**src/rtl/ps2_pkg.sv**
```systemverilog
// ----------------------------------------------------------------------------
// ps2_pkg
// Shared definitions for the PS/2 scan-code decoder slice.
//   - Scan-code set 2 prefix and device status byte constants
//   - Decoder FSM state encoding
//   - Key event record {brk, ext, code[7:0]} (10 bits)
//   - Small byte-classification helpers used by the decoder
// ----------------------------------------------------------------------------
package ps2_pkg;

    // Prefix bytes
    localparam logic [7:0] SC_EXT    = 8'hE0;
    localparam logic [7:0] SC_BRK    = 8'hF0;
    localparam logic [7:0] SC_PAUSE  = 8'hE1;

    // Device status bytes
    localparam logic [7:0] SC_BAT    = 8'hAA;
    localparam logic [7:0] SC_ACK    = 8'hFA;
    localparam logic [7:0] SC_RESEND = 8'hFE;
    localparam logic [7:0] SC_ERR0   = 8'h00;
    localparam logic [7:0] SC_ERR1   = 8'hFF;

    // Pause is E1 followed by seven more bytes; the counter is loaded on the E1
    localparam logic [2:0] PAUSE_SKIP = 3'd7;

    localparam int EVENT_W = 10;

    typedef struct packed {
        logic       brk;
        logic       ext;
        logic [7:0] code;
    } ps2_event_t;

    typedef enum logic [2:0] {
        ST_IDLE,
        ST_EXT,
        ST_BRK,
        ST_EXT_BRK,
        ST_PAUSE
    } dec_state_t;

    function automatic logic is_status(input logic [7:0] b);
        return (b == SC_BAT) || (b == SC_ACK) || (b == SC_RESEND) ||
               (b == SC_ERR0) || (b == SC_ERR1);
    endfunction

    function automatic logic is_prefix(input logic [7:0] b);
        return (b == SC_EXT) || (b == SC_BRK) || (b == SC_PAUSE);
    endfunction

endpackage

```
**src/rtl/ps2_scancode_decoder_if.sv**
```systemverilog
// ----------------------------------------------------------------------------
// ps2_scancode_decoder_if
// Bundles the byte input, key event handshake and status/overflow signals of
// the PS/2 scan-code decoder.
//   rx_ready/rx_data          : byte stream from the PS/2 receiver
//   ev_valid/ev_break/ev_ext/
//   ev_code/ev_ack            : show-ahead key event queue with valid/ack
//   status_pulse/status_code  : device status byte notification
//   overflow/ovf_clr          : sticky event-drop flag and its clear
// master = receiver + consumer side, slave = decoder.
// ----------------------------------------------------------------------------
interface ps2_scancode_decoder_if;

    logic       rx_ready;
    logic [7:0] rx_data;
    logic       ev_valid;
    logic       ev_break;
    logic       ev_ext;
    logic [7:0] ev_code;
    logic       ev_ack;
    logic       status_pulse;
    logic [7:0] status_code;
    logic       overflow;
    logic       ovf_clr;

    modport master (
        output rx_ready, rx_data, ev_ack, ovf_clr,
        input  ev_valid, ev_break, ev_ext, ev_code,
               status_pulse, status_code, overflow
    );

    modport slave (
        input  rx_ready, rx_data, ev_ack, ovf_clr,
        output ev_valid, ev_break, ev_ext, ev_code,
               status_pulse, status_code, overflow
    );

endinterface

```
**src/rtl/ps2_event_fifo.sv**
```systemverilog
// ----------------------------------------------------------------------------
// ps2_event_fifo
// Synchronous show-ahead FIFO of key event records.
//   clk, reset : clock and synchronous active-high reset (empties the queue)
//   push       : write push_data this cycle (accepted if not full, or if a
//                pop frees a slot in the same cycle)
//   push_data  : event record to enqueue
//   pop        : remove head this cycle (ignored when empty)
//   head       : current head record, zero while empty
//   full/empty : occupancy flags
// ----------------------------------------------------------------------------
module ps2_event_fifo
    import ps2_pkg::*;
#(
    parameter int FIFO_DEPTH = 8
) (
    input  logic       clk,
    input  logic       reset,
    input  logic       push,
    input  ps2_event_t push_data,
    input  logic       pop,
    output ps2_event_t head,
    output logic       full,
    output logic       empty
);

    localparam int AW = $clog2(FIFO_DEPTH);
    localparam logic [AW:0] DEPTH_C = (AW + 1)'(FIFO_DEPTH);

    ps2_event_t    mem [FIFO_DEPTH];
    logic [AW-1:0] wr_ptr;
    logic [AW-1:0] rd_ptr;
    logic [AW:0]   count;
    logic          do_push;
    logic          do_pop;

    // A pop on an empty queue is meaningless; a push into a full queue only
    // lands when the same-cycle pop makes room for it.
    assign do_pop  = pop && !empty;
    assign do_push = push && (!full || do_pop);

    assign full  = (count == DEPTH_C);
    assign empty = (count == '0);
    assign head  = empty ? '0 : mem[rd_ptr];

    // Storage needs no reset: a slot is only visible after it was written.
    always_ff @(posedge clk) begin
        if (do_push) begin
            mem[wr_ptr] <= push_data;
        end
    end

    // Pointers wrap naturally because the depth is a power of two; the count
    // carries one extra bit so full and empty are distinguishable.
    always_ff @(posedge clk) begin
        if (reset) begin
            wr_ptr <= '0;
            rd_ptr <= '0;
            count  <= '0;
        end else begin
            if (do_push) begin
                wr_ptr <= wr_ptr + 1'b1;
            end
            if (do_pop) begin
                rd_ptr <= rd_ptr + 1'b1;
            end
            case ({do_push, do_pop})
                2'b10:   count <= count + 1'b1;
                2'b01:   count <= count - 1'b1;
                default: count <= count;
            endcase
        end
    end

endmodule

```
**src/rtl/ps2_scancode_decoder.sv**
```systemverilog
// ----------------------------------------------------------------------------
// ps2_scancode_decoder
// Turns the PS/2 set-2 byte stream into single key events (make/break,
// extended, Pause), queues them for a valid/ack consumer, and filters device
// status bytes into a separate pulse + held code.
//   clk    : system clock (receiver pulses already in this domain)
//   reset  : synchronous active-high reset; drops partial prefixes and the queue
//   bus    : ps2_scancode_decoder_if.slave
//            rx_ready/rx_data in, ev_* event queue head + ev_ack,
//            status_pulse/status_code, overflow/ovf_clr
// ----------------------------------------------------------------------------
module ps2_scancode_decoder
    import ps2_pkg::*;
#(
    parameter int FIFO_DEPTH = 8
) (
    input  logic                   clk,
    input  logic                   reset,
    ps2_scancode_decoder_if.slave  bus
);

    dec_state_t state;
    dec_state_t next_state;
    logic [2:0] skip;
    logic [2:0] next_skip;
    logic       push;
    ps2_event_t push_rec;
    logic       status_hit;

    ps2_event_t head;
    logic       fifo_full;
    logic       fifo_empty;
    logic       pop;

    // Decoder state and Pause skip counter only move when the combinational
    // logic below decides so, which is only in rx_ready cycles.
    always_ff @(posedge clk) begin
        if (reset) begin
            state <= ST_IDLE;
            skip  <= '0;
        end else begin
            state <= next_state;
            skip  <= next_skip;
        end
    end

    // Prefix tracking. A status byte aborts any pending prefix except inside
    // Pause, whose eight bytes are consumed blindly. Prefixes arriving after a
    // break prefix are protocol errors and are dropped without an event.
    always_comb begin
        next_state = state;
        next_skip  = skip;
        push       = 1'b0;
        push_rec   = '0;
        status_hit = 1'b0;
        if (bus.rx_ready) begin
            unique case (state)
                ST_IDLE: begin
                    if (bus.rx_data == SC_EXT) begin
                        next_state = ST_EXT;
                    end else if (bus.rx_data == SC_BRK) begin
                        next_state = ST_BRK;
                    end else if (bus.rx_data == SC_PAUSE) begin
                        next_state = ST_PAUSE;
                        next_skip  = PAUSE_SKIP;
                    end else if (is_status(bus.rx_data)) begin
                        status_hit = 1'b1;
                    end else begin
                        push     = 1'b1;
                        push_rec = '{brk: 1'b0, ext: 1'b0, code: bus.rx_data};
                    end
                end
                ST_EXT: begin
                    if (bus.rx_data == SC_BRK) begin
                        next_state = ST_EXT_BRK;
                    end else if (bus.rx_data == SC_EXT) begin
                        next_state = ST_EXT;
                    end else if (is_status(bus.rx_data)) begin
                        status_hit = 1'b1;
                        next_state = ST_IDLE;
                    end else begin
                        push       = 1'b1;
                        push_rec   = '{brk: 1'b0, ext: 1'b1, code: bus.rx_data};
                        next_state = ST_IDLE;
                    end
                end
                ST_BRK, ST_EXT_BRK: begin
                    next_state = ST_IDLE;
                    if (is_status(bus.rx_data)) begin
                        status_hit = 1'b1;
                    end else if (!is_prefix(bus.rx_data)) begin
                        push     = 1'b1;
                        push_rec = '{brk: 1'b1, ext: (state == ST_EXT_BRK),
                                     code: bus.rx_data};
                    end
                end
                ST_PAUSE: begin
                    if (skip <= 3'd1) begin
                        next_skip  = '0;
                        next_state = ST_IDLE;
                        push       = 1'b1;
                        push_rec   = '{brk: 1'b0, ext: 1'b1, code: SC_PAUSE};
                    end else begin
                        next_skip = skip - 1'b1;
                    end
                end
                default: begin
                    next_state = ST_IDLE;
                    next_skip  = '0;
                end
            endcase
        end
    end

    // Status notification: one-cycle pulse with the code held until the next
    // status byte arrives.
    always_ff @(posedge clk) begin
        if (reset) begin
            bus.status_pulse <= 1'b0;
            bus.status_code  <= '0;
        end else begin
            bus.status_pulse <= status_hit;
            if (status_hit) begin
                bus.status_code <= bus.rx_data;
            end
        end
    end

    assign pop = bus.ev_ack && !fifo_empty;

    ps2_event_fifo #(
        .FIFO_DEPTH (FIFO_DEPTH)
    ) u_fifo (
        .clk       (clk),
        .reset     (reset),
        .push      (push),
        .push_data (push_rec),
        .pop       (pop),
        .head      (head),
        .full      (fifo_full),
        .empty     (fifo_empty)
    );

    // An event is lost only when the queue is full and nothing leaves it this
    // cycle. Setting takes priority over a simultaneous clear.
    always_ff @(posedge clk) begin
        if (reset) begin
            bus.overflow <= 1'b0;
        end else if (push && fifo_full && !pop) begin
            bus.overflow <= 1'b1;
        end else if (bus.ovf_clr) begin
            bus.overflow <= 1'b0;
        end
    end

    assign bus.ev_valid = !fifo_empty;
    assign bus.ev_break = head.brk;
    assign bus.ev_ext   = head.ext;
    assign bus.ev_code  = head.code;

endmodule

```
**src/flat_wrapper.sv**
```systemverilog
// flat-port wrapper written by rule: the top's interface ports become plain ports
module ps2_scancode_decoder_flat import ps2_pkg::*;
#(
    parameter int FIFO_DEPTH = 8
)
  (clk, reset, bus_rx_ready, bus_rx_data, bus_ev_ack, bus_ovf_clr, bus_ev_valid, bus_ev_break, bus_ev_ext, bus_ev_code, bus_status_pulse, bus_status_code, bus_overflow);
  ps2_scancode_decoder_if bus_i ();
  input  logic clk;
  input  logic reset;
  input wire logic [$bits(bus_i.rx_ready)-1:0] bus_rx_ready;
  input wire logic [$bits(bus_i.rx_data)-1:0] bus_rx_data;
  input wire logic [$bits(bus_i.ev_ack)-1:0] bus_ev_ack;
  input wire logic [$bits(bus_i.ovf_clr)-1:0] bus_ovf_clr;
  output wire logic [$bits(bus_i.ev_valid)-1:0] bus_ev_valid;
  output wire logic [$bits(bus_i.ev_break)-1:0] bus_ev_break;
  output wire logic [$bits(bus_i.ev_ext)-1:0] bus_ev_ext;
  output wire logic [$bits(bus_i.ev_code)-1:0] bus_ev_code;
  output wire logic [$bits(bus_i.status_pulse)-1:0] bus_status_pulse;
  output wire logic [$bits(bus_i.status_code)-1:0] bus_status_code;
  output wire logic [$bits(bus_i.overflow)-1:0] bus_overflow;
  assign bus_i.rx_ready = bus_rx_ready;
  assign bus_i.rx_data = bus_rx_data;
  assign bus_i.ev_ack = bus_ev_ack;
  assign bus_i.ovf_clr = bus_ovf_clr;
  assign bus_ev_valid = bus_i.ev_valid;
  assign bus_ev_break = bus_i.ev_break;
  assign bus_ev_ext = bus_i.ev_ext;
  assign bus_ev_code = bus_i.ev_code;
  assign bus_status_pulse = bus_i.status_pulse;
  assign bus_status_code = bus_i.status_code;
  assign bus_overflow = bus_i.overflow;
  ps2_scancode_decoder #(.FIFO_DEPTH(FIFO_DEPTH)) u_core (.clk(clk), .reset(reset), .bus(bus_i));
endmodule
```
**config.mk**
```make
export PLATFORM = asap7
export DESIGN_NAME = ps2_scancode_decoder_flat
export DESIGN_NICKNAME = d
export VERILOG_FILES = /design/src/rtl/ps2_pkg.sv /design/src/rtl/ps2_scancode_decoder_if.sv /design/src/rtl/ps2_event_fifo.sv /design/src/rtl/ps2_scancode_decoder.sv /design/src/flat_wrapper.sv
export SDC_FILE = /design/constraint.sdc
export NUM_CORES = 1
export LEC_CHECK = 0
export BUFFER_PORTS_ARGS = -buffer_cell BUFx2_ASAP7_75t_R
export CAP_MARGIN = 25
export CORE_MARGIN = 1
export CORE_UTILIZATION = 45
export CORNER = WC
export CTS_CLUSTER_DIAMETER = 40
export DETAILED_ROUTE_END_ITERATION = 16
export GPL_TIMING_DRIVEN = 0
export PLACE_DENSITY = 0.65
export RECOVER_POWER = 100
export REMOVE_ABC_BUFFERS = 1
export SYNTH_ARGS = -nofsm -noshare
export SYNTH_HDL_FRONTEND = slang
export SYNTH_HIERARCHICAL = 1
export SYNTH_MINIMUM_KEEP_SIZE = 0
export SYNTH_SLANG_ARGS = --single-unit
```
**constraint.sdc**
```tcl
# times in ps, capacitances in fF
create_clock -name clk -period 1080 [get_ports clk]
set_clock_uncertainty 20 [all_clocks]
set_input_delay 216 -clock clk [delete_from_list [all_inputs] [get_ports clk]]
set_output_delay 216 -clock clk [all_outputs]
set_load 5 [all_outputs]
```
==> results of run 1 <==
## flip-flops by register name, summed over array words and instances, names as in the netlist, named ones only
name	count
u_core/bus.overflow	1
u_core/bus.status_code	8
u_core/u_fifo/mem	80
u_core/bus.status_pulse	1
u_core/state	3
u_core/skip	3
u_core/u_fifo/rd_ptr	3
u_core/u_fifo/count	4
u_core/u_fifo/wr_ptr	3
## power breakdown
group | switching, mW | internal [mW]
logic | 0.0455 | 0.0378
clock network | 0.0301 | 0.0311
registers | 0.00702 | 0.109
total | 0.0826 | 0.178
## worst min-delay path by stage
stage,from,end,slack (ps),depth (start not counted)
after floorplan,u_core/bus.status_code[0],u_core/bus.status_code[0],62,1
after global placement,u_core/bus.status_code[0],u_core/bus.status_code[0],66,1
after detailed placement,u_core/bus.status_code[0],u_core/bus.status_code[0],66,1
after CTS,u_core/bus.status_code[0],u_core/bus.status_code[0],67,1
after global routing,u_core/bus.status_code[2],u_core/bus.status_code[2],72,1
final,u_core/bus.status_code[2],u_core/bus.status_code[2],66,1
## placed cells by master, fill, tap and decap left out, types with 2 or more instances in the layout
cell      netlist  final
DFFHQNx1      109    107
AND2x2         18     18
OA211x2        51     51
OAI21x1         5      5
NAND3x1         4      4
AND4x2          4      4
OR4x1          17     17
BUFx2          37     35
NOR2x1         24     24
AO221x1         2      2
AO21x2          6      6
BUFx24          0      2
INVx2           2      2
OR2x2           5      5
AND3x1         67     68
AND4x1         15     15
BUFx10          0      2
AOI211x1        3      3
OA21x2         19     19
INVx1         106    107
OR3x1          29     29
NAND2x1        51     53
AND5x1          3      3
AO21x1         86     86
BUFx16f         0      2
BUFx4           0      9
## metrics by stage
step	area (sq um)	cells	utilization (%)	hold slack [ps]	total power, mW
floorplan	77.8	640	-	61.8	0.194
global placement	83.1	771	47.1	65.9	0.210
detailed placement	84.2	775	47.7	66.2	0.206
CTS	86.4	790	49.0	67.3	0.264
global route	86.2	790	48.8	71.8	0.270
finish	86.2	790	48.8	66.1	0.262
## cell usage after synthesis
master    number  area [sq um]
AO21x1        86          7.52
AOI21x1        1         0.117
INVx2          2         0.117
OA21x2        19          1.94
AND4x2         4         0.467
BUFx6f         1         0.146
OR4x2          1         0.117
DFFHQNx1     109          31.8
INVx4          1        0.0875
AO21x2         6         0.612
AND5x1         3         0.350
INVx1        106          4.64
NAND3x1        4         0.642
AOI211x1       3         0.525
AOI221x1       1         0.204
AO221x1        2         0.292
OAI21x1        5         0.583
OR3x1         29          2.54
AND2x2        18          1.57
AO22x2         1         0.146
OA211x2       51          5.95
OR4x1         17          1.74
AND3x4         1         0.204
AO32x1         1         0.117
NOR3x1         1         0.160
OR2x2          5         0.437
BUFx2         37          2.70
FAx1           1         0.204
AND4x1        15          1.53
AO211x2        1         0.233
BUFx3          4         0.350
XOR2x2         1         0.160
NOR2x1        24          2.10
NAND2x2        2         0.292
NAND2x1       51          4.46
AND3x1        67          5.86
OR5x1          1         0.117
## kinds of logic (layout without fill, tap and decap cells)
group	after synthesis	after routing
DFF	109	109
buffers and inverters	151	161
adders and majority gates	1	1
and+or+nand+nor	243	243
xor gates and xnor gates	1	1
AOI/OAI and AO/OA	177	177
## final cells by class
type                       instances  area [sq um]
clock buffer                      14          2.14
sequential                       109          31.8
multi-input combinational        422          41.0
tap                               98          2.86
clock inverter                     1        0.0729
fill                             897          90.3
timing repair buffer              37          3.51
inverter                         109          4.80
## metal layers
layer  GRT usage (%)  vias to the layer above  wire, microns
M6                 0                        0              0
M3              15.9                      344            770
M4              3.16                        9            165
M2              20.7                     3193            719
M5              1.07                        0             10
M1                 -                     2336              -
M7                 0                        -              0
## worst reg2reg max path, delay by kind of cell, from the launching register on
kind | cells | stage delay (ps)
AOI/OAI and AO/OA | 1 | 38
adders and majority gates | 1 | 50
DFF | 1 | 110
and+or+nand+nor | 6 | 347
buffers and inverters | 6 | 251
==> metrics.md, run 1 <==
| Metric | Value |
|---|---|
| CTS buffer count | 9 |
| Fmax | 1130 MHz |
| Clk slew on worst S/H paths | 46 ps |
| Maxcap violations | 0 |
| CTS max path bufs | 2 |
| Worst hold path type | reg -> reg |
| Routed len/inst | 2.11 microns |
| Slew Limit Fails | 0 |
| Req. time, crit path | 844 ps |
| Synth unique cells | 37 |
| Die footprint | 238 sq um |
| Max-slew headroom | 26.3% |
| Xor and xnor area share after synthesis | 0.198% |
| Die width | 15.4 microns |
| Wirelength, routed | 1.67 mm |
| Compound-Gate Fraction of Synth Area | 22.5% |
| Max VDD drop | 1.00 mV |
| FF-to-FF setup slack | 268 ps |
| Mapped Area | 81.0 sq um |
| Status | completed |
| CP endpoint kind | output port |
| Crit path cell chain | INVx1 -> OA211x2 -> OR3x1 -> AND3x1 -> BUFx2 |
| Adder-Cell Fraction of Synth Area | 0.252% |
| IO Pins | 34 |
| Ant diodes | 0 |
| Crit path launch type | register |
| Main combinational cell family by area after synthesis | simple AND/OR/NAND/NOR gates |
| Final setup TNS | 0 ps |
| Biggest cell delay along the critical path | 179 ps |
| Crit path depth | 5 |
| Place WS | 224 ps |
| Rows | 49 |
| Vias in the first global route | 5213 |
| Area growth syn-to-layout | 6.37% |
| CTS tree | done |
| CTS root buf | BUFx4 |
| Final Hold Vio Count | 0 |
| PostCTS Resize Cnt | 0 |
| Placer Congestion | 0.573 |
| Skew-Pair Late Insertion Delay | 99 ps |
| Final ANT Viol Nets | 0 |
| Simple-gate share of the synthesized area | 27.9% |
| Final nets | 702 |
| Worst Path Arrival | 652 ps |
| Synth Warn # | 34 |
| Setup crit end | bus_ev_break |
| Final setup fails | 0 |
| RR Startpoint | u_core/u_fifo/count[1] |
| Period minus WS final | 888 ps |
| Crit-path max FO | 21 |
| First-pass GRT wire length | 2.61 mm |
| Post CTS Setup Buffer Count | 0 |
| H-tree depth | 3 |
| Die span in y | 15.4 microns |
| Critical path buffers and inverters | 2 |
| Cts hold-fix bufs | 0 |
| Drc violations | 0 |
| Static leakage | 1130 nW |
| Slowest-stage cell, CP | DFFHQNx1 |
| Crit Path Category | reg -> out |
| Initial Utilization | 45.9% |
| Share of layout cells above drive strength 1 | 23.6% |
| Number of synthesized register bits | 109 |
| PwrDens | 3040 mW/mm^2 |
| Initial DRT Pass Iterations | 6 |
| Via/cell ratio | 7.45 |
| Final worst slack | 192 ps |
| Drt initial violations | 203 |
| Mean Syn Cell Area | 0.119 sq um |
| Worst R2R Path Depth | 14 |
| Family with the most delay on the worst path | buffers and inverters |
| Via count | 5882 |
| Sequential cell area fraction in the yosys report | 39.2% |
| Core footprint | 176 sq um |
| RSZ-0062 raised after global routing | no |
| IO buf count | 33 |
| Pin count of the biggest net entering global routing | 28 |
| Syn Inst Count | 682 |
| Hpwl dp | 1.13 mm |
| Total gr overflow | 0 |
| All-Layer GR Usage | 8.39% |
| Critical R2R Capture | u_core/u_fifo/count[2] |
| Least-Margin Pin Slew | 236 ps |
| Tcrit/Tclk final | 82.3% |
| Sink Count | 109 |
Note: power is estimated with default switching activity, not from simulation.
==> run 2: changes to the inputs <==
PLACE_DENSITY = 0.67   (was 0.65)
clock period = 720 ps   (was 1080 ps; I/O delays follow)
==> run 2 against run 1 <==
  * Non-clock buffer count grew 6
  * Largest power group unchanged
  * Utilization about the same
  * Count of clock-buffer cells in the layout shrank 2
  * Hold slack improved by 2.1 ps
  * Worst setup slack got worse by 170 ps
  * Clock power grew 19%
  * Highest routed layer unchanged
  * Combinational power is 58% higher
  * Critical endpoint is now bus_ev_code[0]
  * Sequential share of layout area is essentially flat
  * Total power increased by 45%
  * Final cell count up 0.89%
  * Via count grew 0.87%
  * Sequential cell count stayed put
==> metrics.md, run 2 (synthesis results as in run 1) <==
| Metric | Value |
|---|---|
| Status | completed |
| Rows | 49 (unchanged) |
| Inst Count DP | 774 (-0.13%) |
| FF-to-FF setup slack | 28 ps (-240 ps) |
| Via/cell ratio | 7.44 (about the same) |
| Least-Margin Pin Slew | 189 ps (-46.7 ps) |
| Commonest cells after routing, fill and taps aside | 106 x DFFHQNx1, 104 x INVx1, 86 x AO21x1, 67 x AND3x1, 52 x NAND2x1 |
| Top reg by flops | u_core/u_fifo/mem |
| CTS max path bufs | 2 (unchanged) |
| Routed len/inst | 2.14 microns (+1.7%) |
| Hpwl dp | 1.15 mm (+1.8%) |
| Worst hold path type | reg -> reg |
| Initial DRT Pass Iterations | 4 (-2) |
| RR Startpoint | u_core/u_fifo/count[0] |
| Clk slew on worst S/H paths | 47 ps (about the same) |
| Tcrit/Tclk final | 96.7% |
| Fillers | 920 (+2.6%) |
| Placer Congestion | 0.591 (+3.2%) |
| Worst R2R Path Depth | 14 (unchanged) |
| Via count | 5933 (+0.87%) |
| Pwr Total | 379 uW (+45%) |
| Final setup TNS | 0 ps (unchanged) |
| Die footprint | 238 sq um (unchanged) |
| Final Hold Vio Count | 0 (unchanged) |
| PwrDens | 4390 mW/mm^2 (+45%) |
| Die span in y | 15.4 microns (unchanged) |
| CTS tree | done |
| Fmax | 1440 MHz |
| Final non-filler cell total | 797 (+0.89%) |
| CP endpoint kind | output port |
| Crit Path Category | reg -> out |
| Req. time, crit path | 556 ps (-288 ps) |
| Static leakage | 1130 nW (-0.41%) |
| Commonest non-fill, non-tap cell in the layout | DFFHQNx1 |
| Critical R2R Capture | u_core/u_fifo/count[2] |
| Drc violations | 0 (unchanged) |
| Slew Limit Fails | 0 (unchanged) |
| Initial Utilization | 45.9% (unchanged) |
| Die width | 15.4 microns (unchanged) |
| Top flop regs | u_core/u_fifo/mem (80), u_core/bus.status_code (8), u_core/u_fifo/count (4) |
| Crit-path max FO | 21 (unchanged) |
| Max VDD drop | 1.41 mV (+40%) |
| Pin count of the biggest net entering global routing | 29 (+3.6%) |
| All-Layer GR Usage | 8.63% (+0.24 points) |
| Worst Path Arrival | 533 ps (-120 ps) |
| Wirelength, routed | 1.71 mm (+2.6%) |
| Skew-Pair Late Insertion Delay | 99 ps (about the same) |
| Setup crit end | bus_ev_code[0] |
| Crit path launch type | register |
| Drt initial violations | 234 (+15%) |
| Maxcap violations | 0 (unchanged) |
| DR WL M4 | 147 microns (-11%) |
| IO Pins | 34 (unchanged) |
| CTS buffer count | 9 (unchanged) |
| Final ANT Viol Nets | 0 (unchanged) |
| Wire length on M2 | 738 microns (+2.6%) |
| Ant diodes | 0 (unchanged) |
| H-tree depth | 3 (unchanged) |
| IO buf count | 33 (unchanged) |
| Area growth syn-to-layout | 6.44% (about the same) |
| M3 WL | 810 microns (+5.2%) |
| Final setup fails | 0 (unchanged) |
| Period minus WS final | 697 ps |
| Share of layout cells above drive strength 1 | 25.0% (+1.5 points) |
| Core footprint | 176 sq um (unchanged) |
| Final nets | 708 (+0.85%) |
| First-pass GRT wire length | 2.67 mm (+2.3%) |
| Max-slew headroom | 40.9% (+15 points) |
| Total gr overflow | 0 (unchanged) |
| Largest register FFs | 80 (unchanged) |
| Vias in the first global route | 5325 (+2.1%) |
| RSZ-0062 raised after global routing | no |
| Sink Count | 109 (unchanged) |
| CTS root buf | BUFx4 |
run 2: worst min path at each step:
stage | start | to | slack [ps] | depth (start not counted)
floorplan | u_core/bus.status_code[0] | u_core/bus.status_code[0] | 62 | 1
detailed placement | u_core/bus.status_code[0] | u_core/bus.status_code[0] | 68 | 1
finish | u_core/bus.status_code[0] | u_core/bus.status_code[0] | 68 | 1
CTS | bus_rx_data[4] | u_core/state[0] | 65 | 3
global route | bus_rx_data[4] | u_core/state[0] | 61 | 3
global placement | u_core/bus.status_code[0] | u_core/bus.status_code[0] | 67 | 1
run 2: per-stage QoR:
stage | instance area, sq um | util, % | worst slack (ps) | hold slack, ps
after global placement | 83.1 | 47.1 | -240 | 66.8
final | 86.2 | 48.9 | 23.5 | 68.2
after detailed placement | 84.0 | 47.6 | -63.2 | 67.9
after floorplan | 77.8 | - | -115 | 61.8
after CTS | 86.1 | 48.8 | 5.46 | 65.0
after global routing | 86.2 | 48.9 | 2.03 | 61.2
run 2: final cells by class:
cell class                 instances  area, sq um  share of cell area, %
inverter                         109         4.87                   5.65
clock inverter                     4        0.379                  0.440
multi-input combinational        422         41.1                   47.7
timing repair buffer              43         3.94                   4.57
sequential                       109         31.8                   36.9
clock buffer                      12         1.22                   1.42
tap                               98         2.86                   3.31
run 2: what timing repair did:
| item | in CTS | in global routing |
|---|---|---|
| gates cloned | 0 | 0 |
| hold buffers | 0 | 0 |
| gates resized for setup | 2 | 1 |
| endpoints found under the setup margin | 11 | 1 |
| setup buffers | 5 | 2 |
| hold endpoints to repair | 0 | 0 |
run 2: per-layer routing:
| metal | vias up | GRT usage [%] | share of wire (%) |
|---|---|---|---|
| M1 | 2349 | - | - |
| M2 | 3259 | 21.5 | 43 |
| M3 | 314 | 16.5 | 47 |
| M4 | 11 | 2.74 | 8.6 |
| M5 | 0 | 1.24 | 0.70 |
| M6 | 0 | 0 | 0 |
| M7 | - | 0 | 0 |
run 2: power breakdown:
group	switching, mW	total [mW]	internal, mW	leakage [nW]
registers	0.00891	0.173	0.164	285
logic	0.0721	0.133	0.0599	819
clock network	0.0475	0.0729	0.0254	25.9
run 2: critical path, stage by stage, from the launching register on:
cell and delay, ps:
DFFHQNx2 145, INVx2 73, OA211x2 82, OR3x1 50
AND3x1 30, BUFx2 42
==> run 3: changes to the inputs <==
ABC_AREA = 1   (was unset)
CTS_CLUSTER_DIAMETER = unset   (was 40)
SKIP_LAST_GASP = 1   (was unset)
==> run 3 against run 2 <==
  * Maximum frequency decreased by 0.38%
  * Sequential power increased by 49%
  * Register-to-register slack barely moved
  * Final cell count down 4.6%
  * First-iteration DRC count is 57% lower
  * Via count is 14% lower
  * Largest power group is now combinational logic
  * Non-clock buffer count grew 15
  * Synthesized area decreased by 0.72%
  * Design area up 1.2%
==> metrics.md, run 3 <==
| Metric | Value |
|---|---|
| Wirelength, routed | 1.46 mm (-14%) |
| Cell with the most instances after synthesis | AO21x1 |
| Largest cells by area after synthesis | DFFHQNx1 40%, AO21x1 14%, OAI21x1 10%, NAND2x1 9.4%, NOR2x1 5.1% |
| Syn Inst Count | 634 (-7.0%) |
| IO buf count | 33 (unchanged) |
| Ant diodes | 0 (unchanged) |
| Max-slew headroom | 38.8% (-2.1 points) |
| Vias in the first global route | 4786 (-10%) |
| Critical path buffers and inverters | 5 (+3) |
| Area leader, netlist | DFFHQNx1 |
| CTS root buf | BUFx4 |
| Drt initial violations | 100 (-57%) |
| Initial Utilization | 45.6% (-0.33 points) |
| Initial DRT Pass Iterations | 4 (unchanged) |
| Crit path launch type | input pin |
| Status | completed |
| Final Hold Vio Count | 0 (unchanged) |
| Ys async rst share | 0% (unchanged) |
| M3 WL | 743 microns (-8.3%) |
| Crit-path max FO | 8 (-62%) |
| Area growth syn-to-layout | 8.48% |
| Top reg by flops | u_core/u_fifo/mem |
| Die footprint | 236 sq um (-0.62%) |
| Clk slew on worst S/H paths | 48 ps (about the same) |
| Biggest cell delay along the critical path | 61 ps (-84 ps) |
| Worst R2R Path Depth | 13 (-1) |
| Sequential cell area fraction in the yosys report | 39.5% (+0.28 points) |
| Fmax | 1430 MHz (-0.38%) |
| Total gr overflow | 0 (unchanged) |
| Final worst slack | 20.8 ps (-2.68 ps) |
| Via/cell ratio | 6.72 (-9.7%) |
| Wire length on M2 | 596 microns (-19%) |
| Skew-Pair Late Insertion Delay | 99 ps (about the same) |
| CTS max path bufs | 2 (unchanged) |
| Sink Count | 109 (unchanged) |
| Static leakage | 1100 nW (-2.9%) |
| CP endpoint kind | register |
| DR WL M4 | 102 microns (-31%) |
| Period minus WS final | 699 ps (+2.68 ps) |
| Max VDD drop | 2.14 mV (+52%) |
| Drc violations | 0 (unchanged) |
| Least-Margin Pin Slew | 196 ps (+6.77 ps) |
| Slew Limit Fails | 0 (unchanged) |
| Inst Count DP | 734 (-5.2%) |
| Rows | 49 (unchanged) |
| Commonest non-fill, non-tap cell in the layout | AO21x1 |
| Final ANT Viol Nets | 0 (unchanged) |
| CTS tree | done |
| Place WS | -159 ps (-96.1 ps) |
| Family with the most delay on the worst path | simple AND/OR/NAND/NOR gates |
| Slowest-stage cell, CP | NOR2x1 |
| Yosys top cell area share | 39.5% (+0.28 points) |
| RR Startpoint | u_core/state[1] |
| Crit path cell chain | BUFx2 -> NAND2x1 -> NOR2x1 -> INVx1 -> AOI21x1 -> NOR2x1 -> OAI21x1 -> NAND3x2 -> NAND2x2 -> INVx2 -> INVx1 -> AOI21x1 -> NAND2x2 -> NOR2x1 -> BUFx6f -> NAND2x1 -> OAI21x1 |
| FF-to-FF setup slack | 29 ps (about the same) |
| Hpwl dp | 1.03 mm (-11%) |
| Top post-synthesis cells by count | 127 x AO21x1, 109 x DFFHQNx1, 86 x NAND2x1, 70 x OAI21x1, 48 x INVx1 |
| Largest register FFs | 80 (unchanged) |
| Routed len/inst | 1.92 microns (-10%) |
| Die span in y | 15.4 microns (-0.31%) |
| Min-delay src | bus_ovf_clr |
| Mapped Area | 80.4 sq um (-0.72%) |
| Pin count of the biggest net entering global routing | 25 (-14%) |
| Hold Crit Depth | 3 (+2) |
| Final non-filler cell total | 760 (-4.6%) |
| Mean Syn Cell Area | 0.127 sq um (+6.8%) |
| Hold Path End | u_core/bus.overflow |
| IO Pins | 34 (unchanged) |
| Worst hold path type | in -> reg |
| Main synth FF type | DFFHQNx1 |
| All-Layer GR Usage | 7.96% (-0.67 points) |
| CP Launch Point | bus_rx_data[4] |
| CTS buffer count | 9 (unchanged) |
| Final setup fails | 0 (unchanged) |
| PwrDens | 7460 mW/mm^2 (+70%) |
| Crit Path Category | in -> reg |
| Req. time, crit path | 794 ps (+238 ps) |
| First-pass GRT wire length | 2.33 mm (-13%) |
| Maxcap violations | 0 (unchanged) |
| Core footprint | 176 sq um (unchanged) |
| Synth unique cells | 27 (-27%) |
| Synth Warn # | 34 (unchanged) |
| Via count | 5109 (-14%) |
| H-tree depth | 3 (unchanged) |
| RSZ-0062 raised after global routing | yes |
| Share of layout cells above drive strength 1 | 18.1% (-6.9 points) |
| Placer Congestion | 0.531 (-10%) |
| Final nets | 671 (-5.2%) |
| Die width | 15.4 microns (-0.31%) |
| Top flop regs | u_core/u_fifo/mem (80), u_core/bus.status_code (8), u_core/u_fifo/count (4) |
| Tcrit/Tclk final | 97.1% (+0.37 points) |
| Number of synthesized register bits | 109 (unchanged) |
| Critical R2R Capture | u_core/u_fifo/mem[2][1] |
| Commonest cells after routing, fill and taps aside | 127 x AO21x1, 107 x DFFHQNx1, 85 x NAND2x1, 70 x OAI21x1, 46 x INVx1 |
| CP most frequent cell | NOR2x1 |
| Worst Path Arrival | 773 ps (+240 ps) |
-- run 3: how the worst max path moves through the flow --
| stage | to | slack [ps] | depth (start not counted) |
|---|---|---|---|
| 6_report | u_core/u_fifo/mem[7][5] | 21 | 17 |
| 5_1_grt | u_core/u_fifo/mem[1][2] | -3 | 17 |
| 2_1_floorplan | u_core/u_fifo/mem[6][0] | -65 | 15 |
| 3_5_place_dp | u_core/u_fifo/mem[4][8] | -159 | 18 |
| 4_1_cts | u_core/u_fifo/mem[5][8] | 2 | 18 |
| 3_3_place_gp | bus_ev_break | -275 | 6 |
-- run 3: cell type report --
cell class | instances | area, sq um
clock buffer | 12 | 1.68
clock inverter | 4 | 0.627
fill | 868 | 89.2
inverter | 51 | 2.33
multi-input combinational | 428 | 42.3
sequential | 109 | 31.8
tap | 98 | 2.86
timing repair buffer | 58 | 5.63
-- run 3: layer usage --
| metal | global-route usage [%] | up-vias | part of all wire (%) |
|---|---|---|---|
| M1 | - | 2127 | - |
| M2 | 18.2 | 2774 | 41 |
| M3 | 16.3 | 188 | 51 |
| M4 | 2.59 | 20 | 7.0 |
| M6 | 0 | 0 | 0 |
| M7 | 0 | - | 0 |
| M5 | 1.56 | 0 | 1.4 |
-- run 3: timing repair --
| item | 4_1_cts | 5_1_grt |
|---|---|---|
| hold buffers | 0 | 0 |
| gates cloned | 0 | 0 |
| endpoints found under the setup margin | 60 | 32 |
| resized for setup | 7 | 1 |
| endpoints found under the hold margin | 0 | 0 |
| setup buffers | 5 | 5 |
| pin swaps | 0 | 2 |
-- run 3: tightest hold or removal path: cells and delay by family --
family,cells,cell delay [ps]
AND/OR/NAND/NOR,1,25
AO/OA/AOI/OAI,1,13
buffers and inverters,1,19
-- run 3: report_power, final --
| part | internal [mW] | switching (mW) | total (mW) | leakage (nW) |
|---|---|---|---|---|
| Combinational | 0.129 | 0.177 | 0.306 | 732 |
| Sequential | 0.223 | 0.0346 | 0.258 | 328 |
| Clock | 0.0382 | 0.0488 | 0.0871 | 37.8 |
| Total | 0.390 | 0.260 | 0.651 | 1100 |
-- run 3: cells by family (layout without fill, tap and decap cells) --
kind of cell | Yosys count | in the layout | synth area share (%)
fa+ha+maj | 1 | 1 | 0.254
simple gates | 183 | 183 | 21.4
xor+xnor | 1 | 1 | 0.199
flops | 109 | 109 | 39.5
buf+inv | 97 | 125 | 8.16
compound gates | 243 | 243 | 30.5
-- run 3: through the flow --
stage | hold slack, ps | TNS, ps | total power, mW | instance area (sq um) | util [%]
2_1_floorplan | 53.2 | -4502 | 0.507 | 76.1 | -
3_3_place_gp | 54.8 | -14984 | 0.548 | 81.4 | 46.1
3_5_place_dp | 55.4 | -8076 | 0.564 | 83.8 | 47.5
4_1_cts | 49.9 | 0 | 0.652 | 86.8 | 49.2
5_1_grt | 48.6 | -13.9 | 0.675 | 87.2 | 49.4
6_report | 54.1 | 0 | 0.651 | 87.2 | 49.4
